[config.mk]
export PLATFORM = ihp-sg13g2
export DESIGN_NAME = rr_burst_arbiter_flat
export DESIGN_NICKNAME = d
export VERILOG_FILES = /design/src/rtl/rr_burst_arbiter_if.sv /design/src/rtl/rr_burst_arbiter.sv /design/src/flat_wrapper.sv
export SDC_FILE = /design/constraint.sdc
export NUM_CORES = 1
export LEC_CHECK = 0
export CAP_MARGIN = 40
export CORE_AREA = 30 30 93 96
export DETAILED_ROUTE_END_ITERATION = 10
export DIE_AREA = 0 0 123 126
export DONT_BUFFER_PORTS = 1
export HOLD_SLACK_MARGIN = 0.15
export PLACE_DENSITY = 0.46
export SYNTH_ARGS = -nofsm -noshare
export SYNTH_HDL_FRONTEND = slang
export SYNTH_SLANG_ARGS = --single-unit
[constraint.sdc]
create_clock -name clk -period 1 [get_ports clk]
set_input_delay 0.15 -clock clk [delete_from_list [all_inputs] [get_ports clk]]
set_output_delay 0.15 -clock clk [all_outputs]
set_load 0.02 [all_outputs]
[src/rtl/rr_burst_arbiter_if.sv]
// Request/grant bundle between up to four requesters and rr_burst_arbiter.
// The arbiter takes the slave modport; the requester side takes master.
interface rr_burst_arbiter_if #(
  parameter int N = 4
);
  logic [N-1:0] req;
  logic [N-1:0] grant;
  logic [1:0]   grant_id;
  logic [1:0]   beat;
  logic         busy;

  modport master (output req, input grant, grant_id, beat, busy);
  modport slave  (input req, output grant, grant_id, beat, busy);
endinterface

[src/rtl/rr_burst_arbiter.sv]
// Round-robin burst arbiter: one owner at a time for up to BURST_LEN beats.
// Define ARB_GAP_EN to insert a one-cycle GAP turnaround between grants.
module rr_burst_arbiter #(
  parameter int N         = 4,
  parameter int BURST_LEN = 4
) (
  input  logic             clk,
  input  logic             rst,
  rr_burst_arbiter_if.slave bus
);

  localparam logic [1:0] ST_IDLE  = 2'd0;
  localparam logic [1:0] ST_GRANT = 2'd1;
`ifdef ARB_GAP_EN
  localparam logic [1:0] ST_GAP   = 2'd2;
`endif
  localparam logic [1:0]   LAST_BEAT = 2'(BURST_LEN - 1);
  localparam logic [N-1:0] ONE_HOT0  = {{(N-1){1'b0}}, 1'b1};

  logic [1:0]   state_q, state_d;
  logic [1:0]   ptr_q, ptr_d;
  logic [1:0]   owner_q, owner_d;
  logic [1:0]   beat_q, beat_d;
  logic [N-1:0] grant_q, grant_d;
  logic         busy_q, busy_d;

  logic         found;
  logic [1:0]   winner;
  logic [1:0]   win_next;
  logic [2:0]   idx;
  logic         burst_end;
  logic         take;

  // Search req from ptr upward, wrapping modulo N; first set bit wins.
  always_comb begin
    found  = 1'b0;
    winner = 2'd0;
    idx    = 3'd0;
    for (int i = 0; i < N; i++) begin
      idx = 3'(ptr_q) + 3'(i);
      if (idx >= 3'(N)) idx = idx - 3'(N);
      if (!found && bus.req[idx]) begin
        found  = 1'b1;
        winner = idx[1:0];
      end
    end
  end

  assign win_next  = (winner == 2'(N - 1)) ? 2'd0 : winner + 2'd1;
  assign burst_end = !bus.req[owner_q] || (beat_q == LAST_BEAT);

  always_comb begin
    state_d = state_q;
    ptr_d   = ptr_q;
    owner_d = owner_q;
    beat_d  = beat_q;
    grant_d = grant_q;
    take    = 1'b0;
    case (state_q)
      ST_GRANT: begin
        if (!burst_end) begin
          beat_d = beat_q + 2'd1;
        end else begin
          owner_d = 2'd0;
          beat_d  = 2'd0;
          grant_d = '0;
`ifdef ARB_GAP_EN
          state_d = ST_GAP;
`else
          state_d = ST_IDLE;
          take    = found;
`endif
        end
      end
`ifdef ARB_GAP_EN
      ST_GAP: begin
        state_d = ST_IDLE;
        take    = found;
      end
`endif
      default: begin
        state_d = ST_IDLE;
        owner_d = 2'd0;
        beat_d  = 2'd0;
        grant_d = '0;
        take    = found;
      end
    endcase
    // A new owner always starts at beat 0 and moves the pointer past itself.
    if (take) begin
      state_d = ST_GRANT;
      owner_d = winner;
      beat_d  = 2'd0;
      grant_d = ONE_HOT0 << winner;
      ptr_d   = win_next;
    end
    busy_d = |grant_d;
  end

  always_ff @(posedge clk or negedge rst) begin
    if (!rst) begin
      state_q <= ST_IDLE;
      ptr_q   <= 2'd0;
      owner_q <= 2'd0;
      beat_q  <= 2'd0;
      grant_q <= '0;
      busy_q  <= 1'b0;
    end else begin
      state_q <= state_d;
      ptr_q   <= ptr_d;
      owner_q <= owner_d;
      beat_q  <= beat_d;
      grant_q <= grant_d;
      busy_q  <= busy_d;
    end
  end

  assign bus.grant    = grant_q;
  assign bus.grant_id = owner_q;
  assign bus.beat     = beat_q;
  assign bus.busy     = busy_q;

endmodule

[src/flat_wrapper.sv]
// flat-port wrapper written by rule: the top's interface ports become plain ports
module rr_burst_arbiter_flat 
#(
  parameter int N         = 4,
  parameter int BURST_LEN = 4
)
  (clk, rst, bus_req, bus_grant, bus_grant_id, bus_beat, bus_busy);
  rr_burst_arbiter_if #(.N(N)) bus_i ();
  input  logic clk;
  input  logic rst;
  input wire logic [$bits(bus_i.req)-1:0] bus_req;
  output wire logic [$bits(bus_i.grant)-1:0] bus_grant;
  output wire logic [$bits(bus_i.grant_id)-1:0] bus_grant_id;
  output wire logic [$bits(bus_i.beat)-1:0] bus_beat;
  output wire logic [$bits(bus_i.busy)-1:0] bus_busy;
  assign bus_i.req = bus_req;
  assign bus_grant = bus_i.grant;
  assign bus_grant_id = bus_i.grant_id;
  assign bus_beat = bus_i.beat;
  assign bus_busy = bus_i.busy;
  rr_burst_arbiter #(.N(N), .BURST_LEN(BURST_LEN)) u_core (.clk(clk), .rst(rst), .bus(bus_i));
endmodule
==> results of run 1 <==
worst max-delay path, stage by stage, from the launching register on:
cell and delay, ns:
dfrbpq_2 0.21, mux2_2 0.19, and4_2 0.13, nor3_2 0.13, mux2_1 0.18
layer usage:
layer	track usage [%]	vias to the layer above
Metal1	-	365
Metal2	6.69	329
Metal3	3.87	14
Metal4	0	0
Metal5	0	-
worst paths after layout:
check / endpoint / slack [ns] / cells past startpoint
max in group asynchronous: u_core.bus.grant[1]$_DFF_PN0_ / 0.22 / 2
max: u_core.ptr_q[1]$_DFFE_PN0P_ / 0.05 / 4
max reg2reg: u_core.ptr_q[1]$_DFFE_PN0P_ / 0.05 / 4
min: u_core.bus.grant[0]$_DFF_PN0_ / 0.17 / 3
min reg2reg: u_core.bus.beat[0]$_DFF_PN0_ / 0.35 / 2
min in group asynchronous: u_core.state_q[0]$_DFFE_PN0P_ / 0.62 / 2
cells by family (layout without fill, tap and decap cells):
family          Yosys count  in the layout  share of synthesized area [%]
flops                    12             12                           42.7
compound gates           23             23                           16.8
simple gates             35             35                           24.9
mux                       7              7                           9.37
xor+xnor                  1              1                           1.06
buf+inv                   9             32                           5.15
flip-flops by register name, summed over array words and instances (netlist names):
signal and count:
u_core.bus.beat 2, u_core.bus.grant_id 2, u_core.bus.busy 1, u_core.ptr_q 2, u_core.state_q 1, u_core.bus.grant 4
cells in the final DEF, fill, tap and decap left out, types with 2 or more instances in the layout:
cell type      netlist  routed
a21oi_1              8       8
a221oi_1             3       3
and2_1               3       3
buf_1                0      18
buf_2                1       5
dfrbpq_1            12      10
dfrbpq_2             0       2
dlygate4sd3_1        0       2
inv_1                7       7
mux2_1               6       6
nand2_1              5       5
nand2b_1             3       3
nand3_1              3       3
nand4_1              2       2
nor2_1               3       3
nor2b_1              2       2
nor2b_2              2       2
nor3_1               3       2
nor3_2               1       2
o21ai_1             10      10
or2_1                2       2
power groups by stage:
stage / Combinational [mW] / Clock, mW / Sequential, mW
2_1_floorplan: 0.620 / 0 / 1.08
3_3_place_gp: 0.808 / 0 / 1.08
3_5_place_dp: 0.816 / 0 / 1.08
4_1_cts: 0.829 / 0.176 / 1.07
5_1_grt: 0.947 / 0.196 / 1.09
6_report: 0.853 / 0.167 / 1.07
layout make-up:
type | instances | share of cell area, %
Clock buffer | 4 | 2.21
Inverter | 7 | 2.44
Multi-Input combinational cell | 66 | 46.3
Sequential cell | 12 | 37.9
Timing Repair Buffer | 21 | 11.1
repair_timing:
item                                   CTS  global route
endpoints found under the hold margin   13             0
setup endpoints to repair                0             6
gates resized for setup                  0             3
hold buffers                             2             0
setup buffers                            0             3
==> flow_metrics.py, run 1 <==
metrics = {
    "status": {
        "outcome": "completed",
    },
    "routing": {
        "drt_first_pass_iters": 4,
        "avgViaCountPerCell": 6.44,
        "wl_per_cell_um": 26.6,
        "drc": 0,
        "metal2Wirelength_um": 1590,
        "initialDrtViolationCount": 25,
        "highest_layer": "Metal4",
        "metal4_length_um": 52,
        "routed_wl_um": 2930,
        "num_vias": 708,
        "antenna_left": 0,
        "metal3_length_um": 1290,
    },
    "layout": {
        "antenna_cells": 0,
        "multi_input_area_sq_um": 724,
        "utilization_pct": 39.0,
        "syn_to_final_growth_pct": 13.6,
        "drive_gt1_share_pct": 13.6,
        "final_area_sq_mm": 0.00156,
        "instances_no_fill": 110,
        "fill_cells": 270,
        "seqCellArea_sq_um": 591,
        "nets": 117,
    },
    "yosys": {
        "synthCells": 87,
        "syn_area_sq_mm": 0.00138,
        "postSynthNetCount": 93,
        "yosysTopAreaCell": "dfrbpq_1",
        "synth_common_cells": "dfrbpq_1, o21ai_1, a21oi_1",
        "syn_area_per_cell_sq_um": 15.8,
        "ys_types": 29,
        "synthFlopType": "dfrbpq_1",
        "yosysMostFrequentCell": "dfrbpq_1",
        "synth-seq-cells": 12,
        "synth.area.top_cells": "dfrbpq_1, mux2_1, o21ai_1",
        "ys_seq_area_share_pct": 42.7,
        "ys_warn_count": 1,
        "synth_top_area_share_pct": 42.7,
    },
    "floorplanning": {
        "pin_count": 15,
        "core.rowCount": 17,
        "die_y_um": 126,
        "tap_cells": 0,
        "fp.dieW_um": 123,
        "die-area_sq_mm": 0.0155,
        "initial_utilization_pct": 34.3,
        "core_sq_mm": 0.00401,
    },
    "place": {
        "place_hpwl_um": 2290,
        "dp.cells": 99,
        "port_buffers": 0,
        "gp_congestion": 0.483,
        "placed_area_sq_mm": 0.00145,
        "place_ws_ns": 0.0304,
    },
    "critical_path": {
        "critPathArrivalTime_ns": 1.01,
        "crit_required_ns": 1.06,
        "startpoint_type": "register",
        "worstPathMaxFanout": 4,
        "worstReg2RegStart": "u_core.bus.grant_id[0]$_DFFE_PN0P_",
        "startpoint": "u_core.bus.grant_id[0]$_DFFE_PN0P_",
        "critPathKind": "register to register",
        "crit_path_end_kind": "register",
    },
    "power_and_ir_drop": {
        "power_switching_mw": 0.676,
        "cell_internal_pwr_mw": 1.41,
        "p_total_mw": 2.09,
        "irDropWorstVdd_mv": 5.11,
        "swShare_pct": 32.4,
        "seqPwrFrac_pct": 51.1,
        "clkPwrFrac_pct": 8.0,
        "leakage_nw": 158,
        "power_frac_comb_pct": 40.9,
        "power_density_mw_per_mm2": 1340,
    },
    "sta": {
        "rsz0062_at_grt": "false",
        "fmax_mhz": 1060,
        "skew_ns": 0.00807,
        "worst_pin_slew_ns": 0.252,
        "min_period_ns": 0.945,
        "layout_setup_ws_ns": 0.0545,
        "slew_headroom_pct": 89.9,
        "maxSlewViolCount": 0,
        "finalCritPeriodShare_pct": 94.5,
        "tns_ns": 0,
        "setup_viol": 0,
        "drv_fanout": 0,
        "final_hold_viol_count": 0,
        "whs_ns": 0.173,
    },
    "clock_network": {
        "clockBufferDepth": 2,
        "cts_tree": "built",
        "cts-root-buf": "buf_2",
        "clk_latency_ns": 0.17,
        "numCtsBuffers": 3,
        "cts.reportedPaths.clkPinSlew_ns": 0.07,
        "cts.sinks": 12,
        "cts-htree-levels": 1,
    },
    "flow_run": {
        "maxCapViolations": 0,
    },
    "global_route": {
        "grt_pass1_vias": 670,
        "grt_max_degree": 13,
        "grt_usage_pct": 2.55,
        "grt_pass1_wl_um": 4460,
        "grt_overflow": 0,
        "antenna_found_initial": 0,
    },
    "hold_path": {
        "hp-class": "input port to register",
        "min_from": "bus_req[0]",
    },
}
Note: power is estimated with default switching activity, not from simulation.
==> run 2, diff against run 1 <==
Settings changed: PLACE_DENSITY 0.46 to unset.
==> run 2 against run 1 <==
Against the previous run:
- count of clock-buffer cells in the layout did not move
- highest routed layer unchanged
- final area rose by 1.0%
- non-clock buffer count rose by 1
- utilization rose by 0.41 points
- critical path type unchanged
- clock power barely moved
- total power rose by 1.8%
- combinational power rose by 4.9%
- first-iteration DRC count rose by 52%
- clock skew barely moved
- global-route usage fell by 0.097 points
- fmax fell by 3.2%
- largest cell class unchanged
- cell count rose by 0.91%
==> flow_metrics.py, run 2 (synthesis results as in run 1) <==
metrics = {
    "status": {
        "outcome": "completed",
    },
    "critical_path": {
        "critPathKind": "register to register",
        "cp_cell_sequence": "mux2_2 -> buf_2 -> and3_1 -> a221oi_1 -> a21o_1",
        "worstPathMaxFanout": 4,
        "slowest_stage": "dfrbpq_2",
        "crit_path_end_kind": "register",
        "critical-path-top-delay-family": "compound AO/OA/AOI/OAI gates",
        "worstReg2RegStart": "u_core.bus.grant_id[0]$_DFFE_PN0P_",
        "startpoint_type": "register",
        "critical_path.max_stage_delay_ns": 0.22,
        "r2r_cells": 5,
        "crit_required_ns": 1.06,
        "critPathArrivalTime_ns": 1.04,
        "path_buf_inv": 1,
        "r2r-end": "u_core.bus.grant[1]$_DFF_PN0_",
        "r2r_setup_slack_ns": 0.02,
    },
    "global_route": {
        "grt_pass1_vias": 681,
        "grt_pass1_wl_um": 4230,
        "grt_max_degree": 13,
        "antenna_found_initial": 0,
        "grt_usage_pct": 2.45,
        "grt_overflow": 0,
    },
    "routing": {
        "drc": 0,
        "avgViaCountPerCell": 6.42,
        "drt_first_pass_iters": 4,
        "num_vias": 713,
        "initialDrtViolationCount": 38,
        "wl_per_cell_um": 25.9,
        "routed_wl_um": 2870,
        "antenna_left": 0,
    },
    "sta": {
        "finalCritPeriodShare_pct": 97.7,
        "skew_ns": 0.00793,
        "tns_ns": 0,
        "setup_viol": 0,
        "fmax_mhz": 1020,
        "min_period_ns": 0.977,
        "drv_fanout": 0,
        "slew_headroom_pct": 89.7,
        "maxSlewViolCount": 0,
        "worst_pin_slew_ns": 0.257,
        "final_hold_viol_count": 0,
    },
    "layout": {
        "largest_reg_flops": 4,
        "most-common-layout-cells": "buf_1, o21ai_1, dfrbpq_1",
        "drive_gt1_share_pct": 15.3,
        "antenna_cells": 0,
        "final_common_cell": "buf_1",
        "syn_to_final_growth_pct": 14.8,
        "fill_cells": 258,
        "instances_no_fill": 111,
        "nets": 118,
    },
    "floorplanning": {
        "fp.dieW_um": 123,
        "initial_utilization_pct": 34.3,
        "core_sq_mm": 0.00401,
        "die_y_um": 126,
        "die-area_sq_mm": 0.0155,
        "pin_count": 15,
        "tap_cells": 0,
        "core.rowCount": 17,
    },
    "clock_network": {
        "numCtsBuffers": 3,
        "cts.reportedPaths.clkPinSlew_ns": 0.07,
        "cts-htree-levels": 1,
        "cts-root-buf": "buf_2",
        "clockBufferDepth": 2,
        "cts.sinks": 12,
        "cts_tree": "built",
        "clk_latency_ns": 0.17,
    },
    "hold_path": {
        "hold_end": "u_core.bus.grant[0]$_DFF_PN0_",
        "hold_depth": 3,
        "hp-class": "input port to register",
        "min_from": "bus_req[0]",
    },
    "place": {
        "place_hpwl_um": 2280,
        "dp.cells": 102,
        "port_buffers": 0,
        "gp_congestion": 0.499,
    },
    "power_and_ir_drop": {
        "power_density_mw_per_mm2": 1350,
        "irDropWorstVdd_mv": 9.81,
        "leakage_nw": 159,
    },
    "flow_run": {
        "maxCapViolations": 0,
    },
}
## run 2: layout make-up
cell class / instances / area, sq um / share of cell area [%]
multi-input combinational: 66 / 724 / 45.9
timing repair buffer: 22 / 191 / 12.1
sequential: 12 / 591 / 37.5
clock buffer: 4 / 34.5 / 2.18
inverter: 7 / 38.1 / 2.41
## run 2: how the worst max path moves through the flow
| stage | from | end | slack, ns | cells past startpoint |
|---|---|---|---|---|
| finish | u_core.bus.grant_id[0]$_DFFE_PN0P_ | u_core.bus.grant[1]$_DFF_PN0_ | 0.02 | 5 |
| floorplan | u_core.bus.beat[0]$_DFF_PN0_ | u_core.ptr_q[1]$_DFFE_PN0P_ | 0.04 | 4 |
| global placement | u_core.ptr_q[1]$_DFFE_PN0P_ | u_core.bus.grant[1]$_DFF_PN0_ | -0.02 | 5 |
| global route | u_core.bus.grant_id[0]$_DFFE_PN0P_ | u_core.bus.grant[1]$_DFF_PN0_ | -0.006 | 5 |
| detailed placement | u_core.ptr_q[1]$_DFFE_PN0P_ | u_core.bus.grant[1]$_DFF_PN0_ | -0.01 | 5 |
| CTS | u_core.ptr_q[0]$_DFFE_PN0P_ | u_core.bus.grant_id[0]$_DFFE_PN0P_ | 0.02 | 5 |
## run 2: report_power, final
group | total, mW | internal [mW] | switching (mW)
clock | 0.170 | 0.0712 | 0.0983
sequential | 1.06 | 0.916 | 0.145
combinational | 0.895 | 0.447 | 0.448
## run 2: routing by layer
metal | vias up | routed length [um] | global-route usage [%]
Metal5 | - | 0 | 0
Metal4 | 0 | 48 | 0
Metal3 | 12 | 1460 | 4.64
Metal2 | 333 | 1370 | 5.23
Metal1 | 368 | - | -
## run 2: through the flow
step	power, mW	setup slack (ns)	instance area (sq um)	utilization (%)	hold slack [ns]
3_3_place_gp	1.90	-0.0210	1470	36.6	0.256
2_1_floorplan	1.70	0.0402	1380	-	0.247
3_5_place_dp	1.91	-0.0128	1470	36.6	0.256
4_1_cts	2.09	0.0172	1540	38.3	0.179
5_1_grt	2.25	-0.00618	1580	39.4	0.181
6_report	2.13	0.0232	1580	39.4	0.182
## run 2: tightest hold or removal path, cell delays in order
cell     delay [ns]
inv_1          0.02
a21oi_1        0.04
mux2_1         0.10
## run 2: repair_timing
item | in CTS | in global routing
pin swaps | 0 | 2
cloned | 0 | 0
endpoints found under the setup margin | 2 | 7
hold buffers | 2 | 0
resized for setup | 1 | 6
setup buffers | 0 | 1
hold endpoints to repair | 13 | 0
==> run 3, diff against run 2 <==
Clock period 1 ns to 0.9 ns, I/O delays scaled along.
==> run 3 against run 2 <==
Against the previous run:
- fmax grew 2.6%
- critical path depth down 1
- sequential share of layout area shrank 2.6 points
- clock skew down 0.0034 ns
- largest cell class unchanged
- global-route usage up 0.13 points
- wire length increased by 4.2%
- first-iteration DRC count fell by 42%
- the flow now finishes with violations (setup timing)
- utilization grew 3.0 points
- worst hold slack lost 0.014 ns
==> flow_metrics.py, run 3 (synthesis results as in run 1) <==
metrics = {
    "sta": {
        "layout_setup_ws_ns": -0.0518,
        "fmax_mhz": 1050,
        "slew_headroom_pct": 90.7,
        "maxSlewViolCount": 0,
        "skew_ns": 0.00450,
        "min_period_ns": 0.952,
        "final_hold_viol_count": 0,
        "worst_pin_slew_ns": 0.234,
        "rsz0062_at_grt": "true",
        "tns_ns": -0.283,
        "setup_viol": 6,
        "whs_ns": 0.167,
        "finalCritPeriodShare_pct": 106,
        "drv_fanout": 0,
    },
    "clock_network": {
        "cts-htree-levels": 1,
        "clk_latency_ns": 0.17,
        "cts-root-buf": "buf_2",
        "numCtsBuffers": 3,
        "clockBufferDepth": 2,
        "cts_tree": "built",
        "cts.reportedPaths.clkPinSlew_ns": 0.07,
        "cts.sinks": 12,
    },
    "global_route": {
        "grt_pass1_wl_um": 4590,
        "grt_usage_pct": 2.58,
        "grt_pass1_vias": 774,
        "antenna_found_initial": 0,
        "grt_overflow": 0,
        "grt_max_degree": 13,
    },
    "layout": {
        "utilization_pct": 42.4,
        "final_area_sq_mm": 0.00170,
        "most-common-layout-cells": "buf_1, o21ai_1, dfrbpq_1",
        "largest_reg_flops": 4,
        "syn_to_final_growth_pct": 23.6,
        "drive_gt1_share_pct": 21.7,
        "antenna_cells": 0,
        "nets": 127,
        "final_common_cell": "buf_1",
    },
    "floorplanning": {
        "pin_count": 15,
        "die_y_um": 126,
        "core.rowCount": 17,
        "die-area_sq_mm": 0.0155,
        "tap_cells": 0,
        "fp.dieW_um": 123,
        "core_sq_mm": 0.00401,
        "initial_utilization_pct": 34.3,
    },
    "power_and_ir_drop": {
        "swShare_pct": 32.3,
        "cell_internal_pwr_mw": 1.70,
        "seqPwrFrac_pct": 47.1,
        "power_frac_comb_pct": 45.4,
        "clkPwrFrac_pct": 7.4,
        "power_density_mw_per_mm2": 1480,
        "irDropWorstVdd_mv": 6.52,
        "power_switching_mw": 0.811,
        "leakage_nw": 153,
        "p_total_mw": 2.52,
    },
    "critical_path": {
        "worstPathMaxFanout": 3,
        "r2r_setup_slack_ns": -0.05,
        "r2r_cells": 4,
        "worstReg2RegStart": "u_core.bus.grant_id[0]$_DFFE_PN0P_",
        "crit_required_ns": 0.96,
        "r2r-end": "u_core.ptr_q[1]$_DFFE_PN0P_",
        "critPathArrivalTime_ns": 1.01,
        "startpoint_type": "register",
        "crit_path_end_kind": "register",
        "critPathKind": "register to register",
    },
    "routing": {
        "initialDrtViolationCount": 22,
        "num_vias": 775,
        "wl_per_cell_um": 25.0,
        "routed_wl_um": 2990,
        "drt_first_pass_iters": 4,
        "antenna_left": 0,
        "avgViaCountPerCell": 6.46,
        "drc": 0,
    },
    "status": {
        "violations": "setup timing",
        "outcome": "complete, but fails checks",
    },
    "hold_path": {
        "hp-class": "input port to register",
        "hold_end": "u_core.bus.grant[0]$_DFF_PN0_",
        "min_from": "bus_req[0]",
        "hold_depth": 3,
    },
    "place": {
        "gp_congestion": 0.494,
        "place_hpwl_um": 2330,
        "placed_area_sq_mm": 0.00153,
        "port_buffers": 0,
    },
    "flow_run": {
        "maxCapViolations": 0,
    },
}
run 3: area by class of cell:
class,count,area (sq um)
Clock buffer,4,34.5
Inverter,7,38.1
Multi-Input combinational cell,66,749
Timing Repair Buffer,31,285
Sequential cell,12,593
Fill cell,254,2310
run 3: repair_timing:
action                                  CTS  global route
endpoints found under the hold margin    13             0
setup buffers                             1             1
endpoints found under the setup margin    8             9
resized for setup                         3            10
pin swaps                                 3             9
hold buffers                              2             0
run 3: worst max-delay path, cell delays in order, from the launching register on:
cell and delay, ns:
dfrbpq_2 0.22, mux2_2 0.19, and4_2 0.11, nor3_2 0.14, mux2_1 0.19
run 3: how the worst max path moves through the flow:
stage / start / to / slack (ns) / cells after the start
final: u_core.bus.grant_id[0]$_DFFE_PN0P_ / u_core.ptr_q[1]$_DFFE_PN0P_ / -0.05 / 4
after global routing: u_core.bus.grant_id[0]$_DFFE_PN0P_ / u_core.bus.grant[1]$_DFF_PN0_ / -0.12 / 5
after CTS: u_core.bus.grant_id[0]$_DFFE_PN0P_ / u_core.ptr_q[0]$_DFFE_PN0P_ / -0.07 / 4
after detailed placement: u_core.bus.grant_id[0]$_DFFE_PN0P_ / u_core.ptr_q[0]$_DFFE_PN0P_ / -0.05 / 4
after global placement: u_core.bus.grant_id[0]$_DFFE_PN0P_ / u_core.ptr_q[1]$_DFFE_PN0P_ / -0.07 / 4
after floorplan: u_core.bus.grant_id[0]$_DFFE_PN0P_ / u_core.ptr_q[1]$_DFFE_PN0P_ / -0.05 / 4
run 3: power by group through the flow:
| stage | combinational [mW] | clock (mW) | sequential (mW) |
|---|---|---|---|
| 3_5_place_dp | 0.996 | 0 | 1.18 |
| 3_3_place_gp | 0.987 | 0 | 1.18 |
| 6_report | 1.14 | 0.187 | 1.19 |
| 4_1_cts | 1.06 | 0.189 | 1.18 |
| 2_1_floorplan | 0.690 | 0 | 1.21 |
| 5_1_grt | 1.25 | 0.211 | 1.21 |
run 3: metal layers:
layer | up-vias | wire length [um] | global-route usage (%)
Metal2 | 372 | 1450 | 5.68
Metal3 | 17 | 1470 | 4.75
Metal1 | 386 | - | -
Metal5 | - | 0 | 0
Metal4 | 0 | 76 | 0
run 3: stage by stage:
step / cells / setup WS (ns)
after floorplan: 87 / -0.0485
after global placement: 110 / -0.0675
after detailed placement: 110 / -0.0524
after CTS: 117 / -0.0689
after global routing: 120 / -0.115
final: 120 / -0.0518
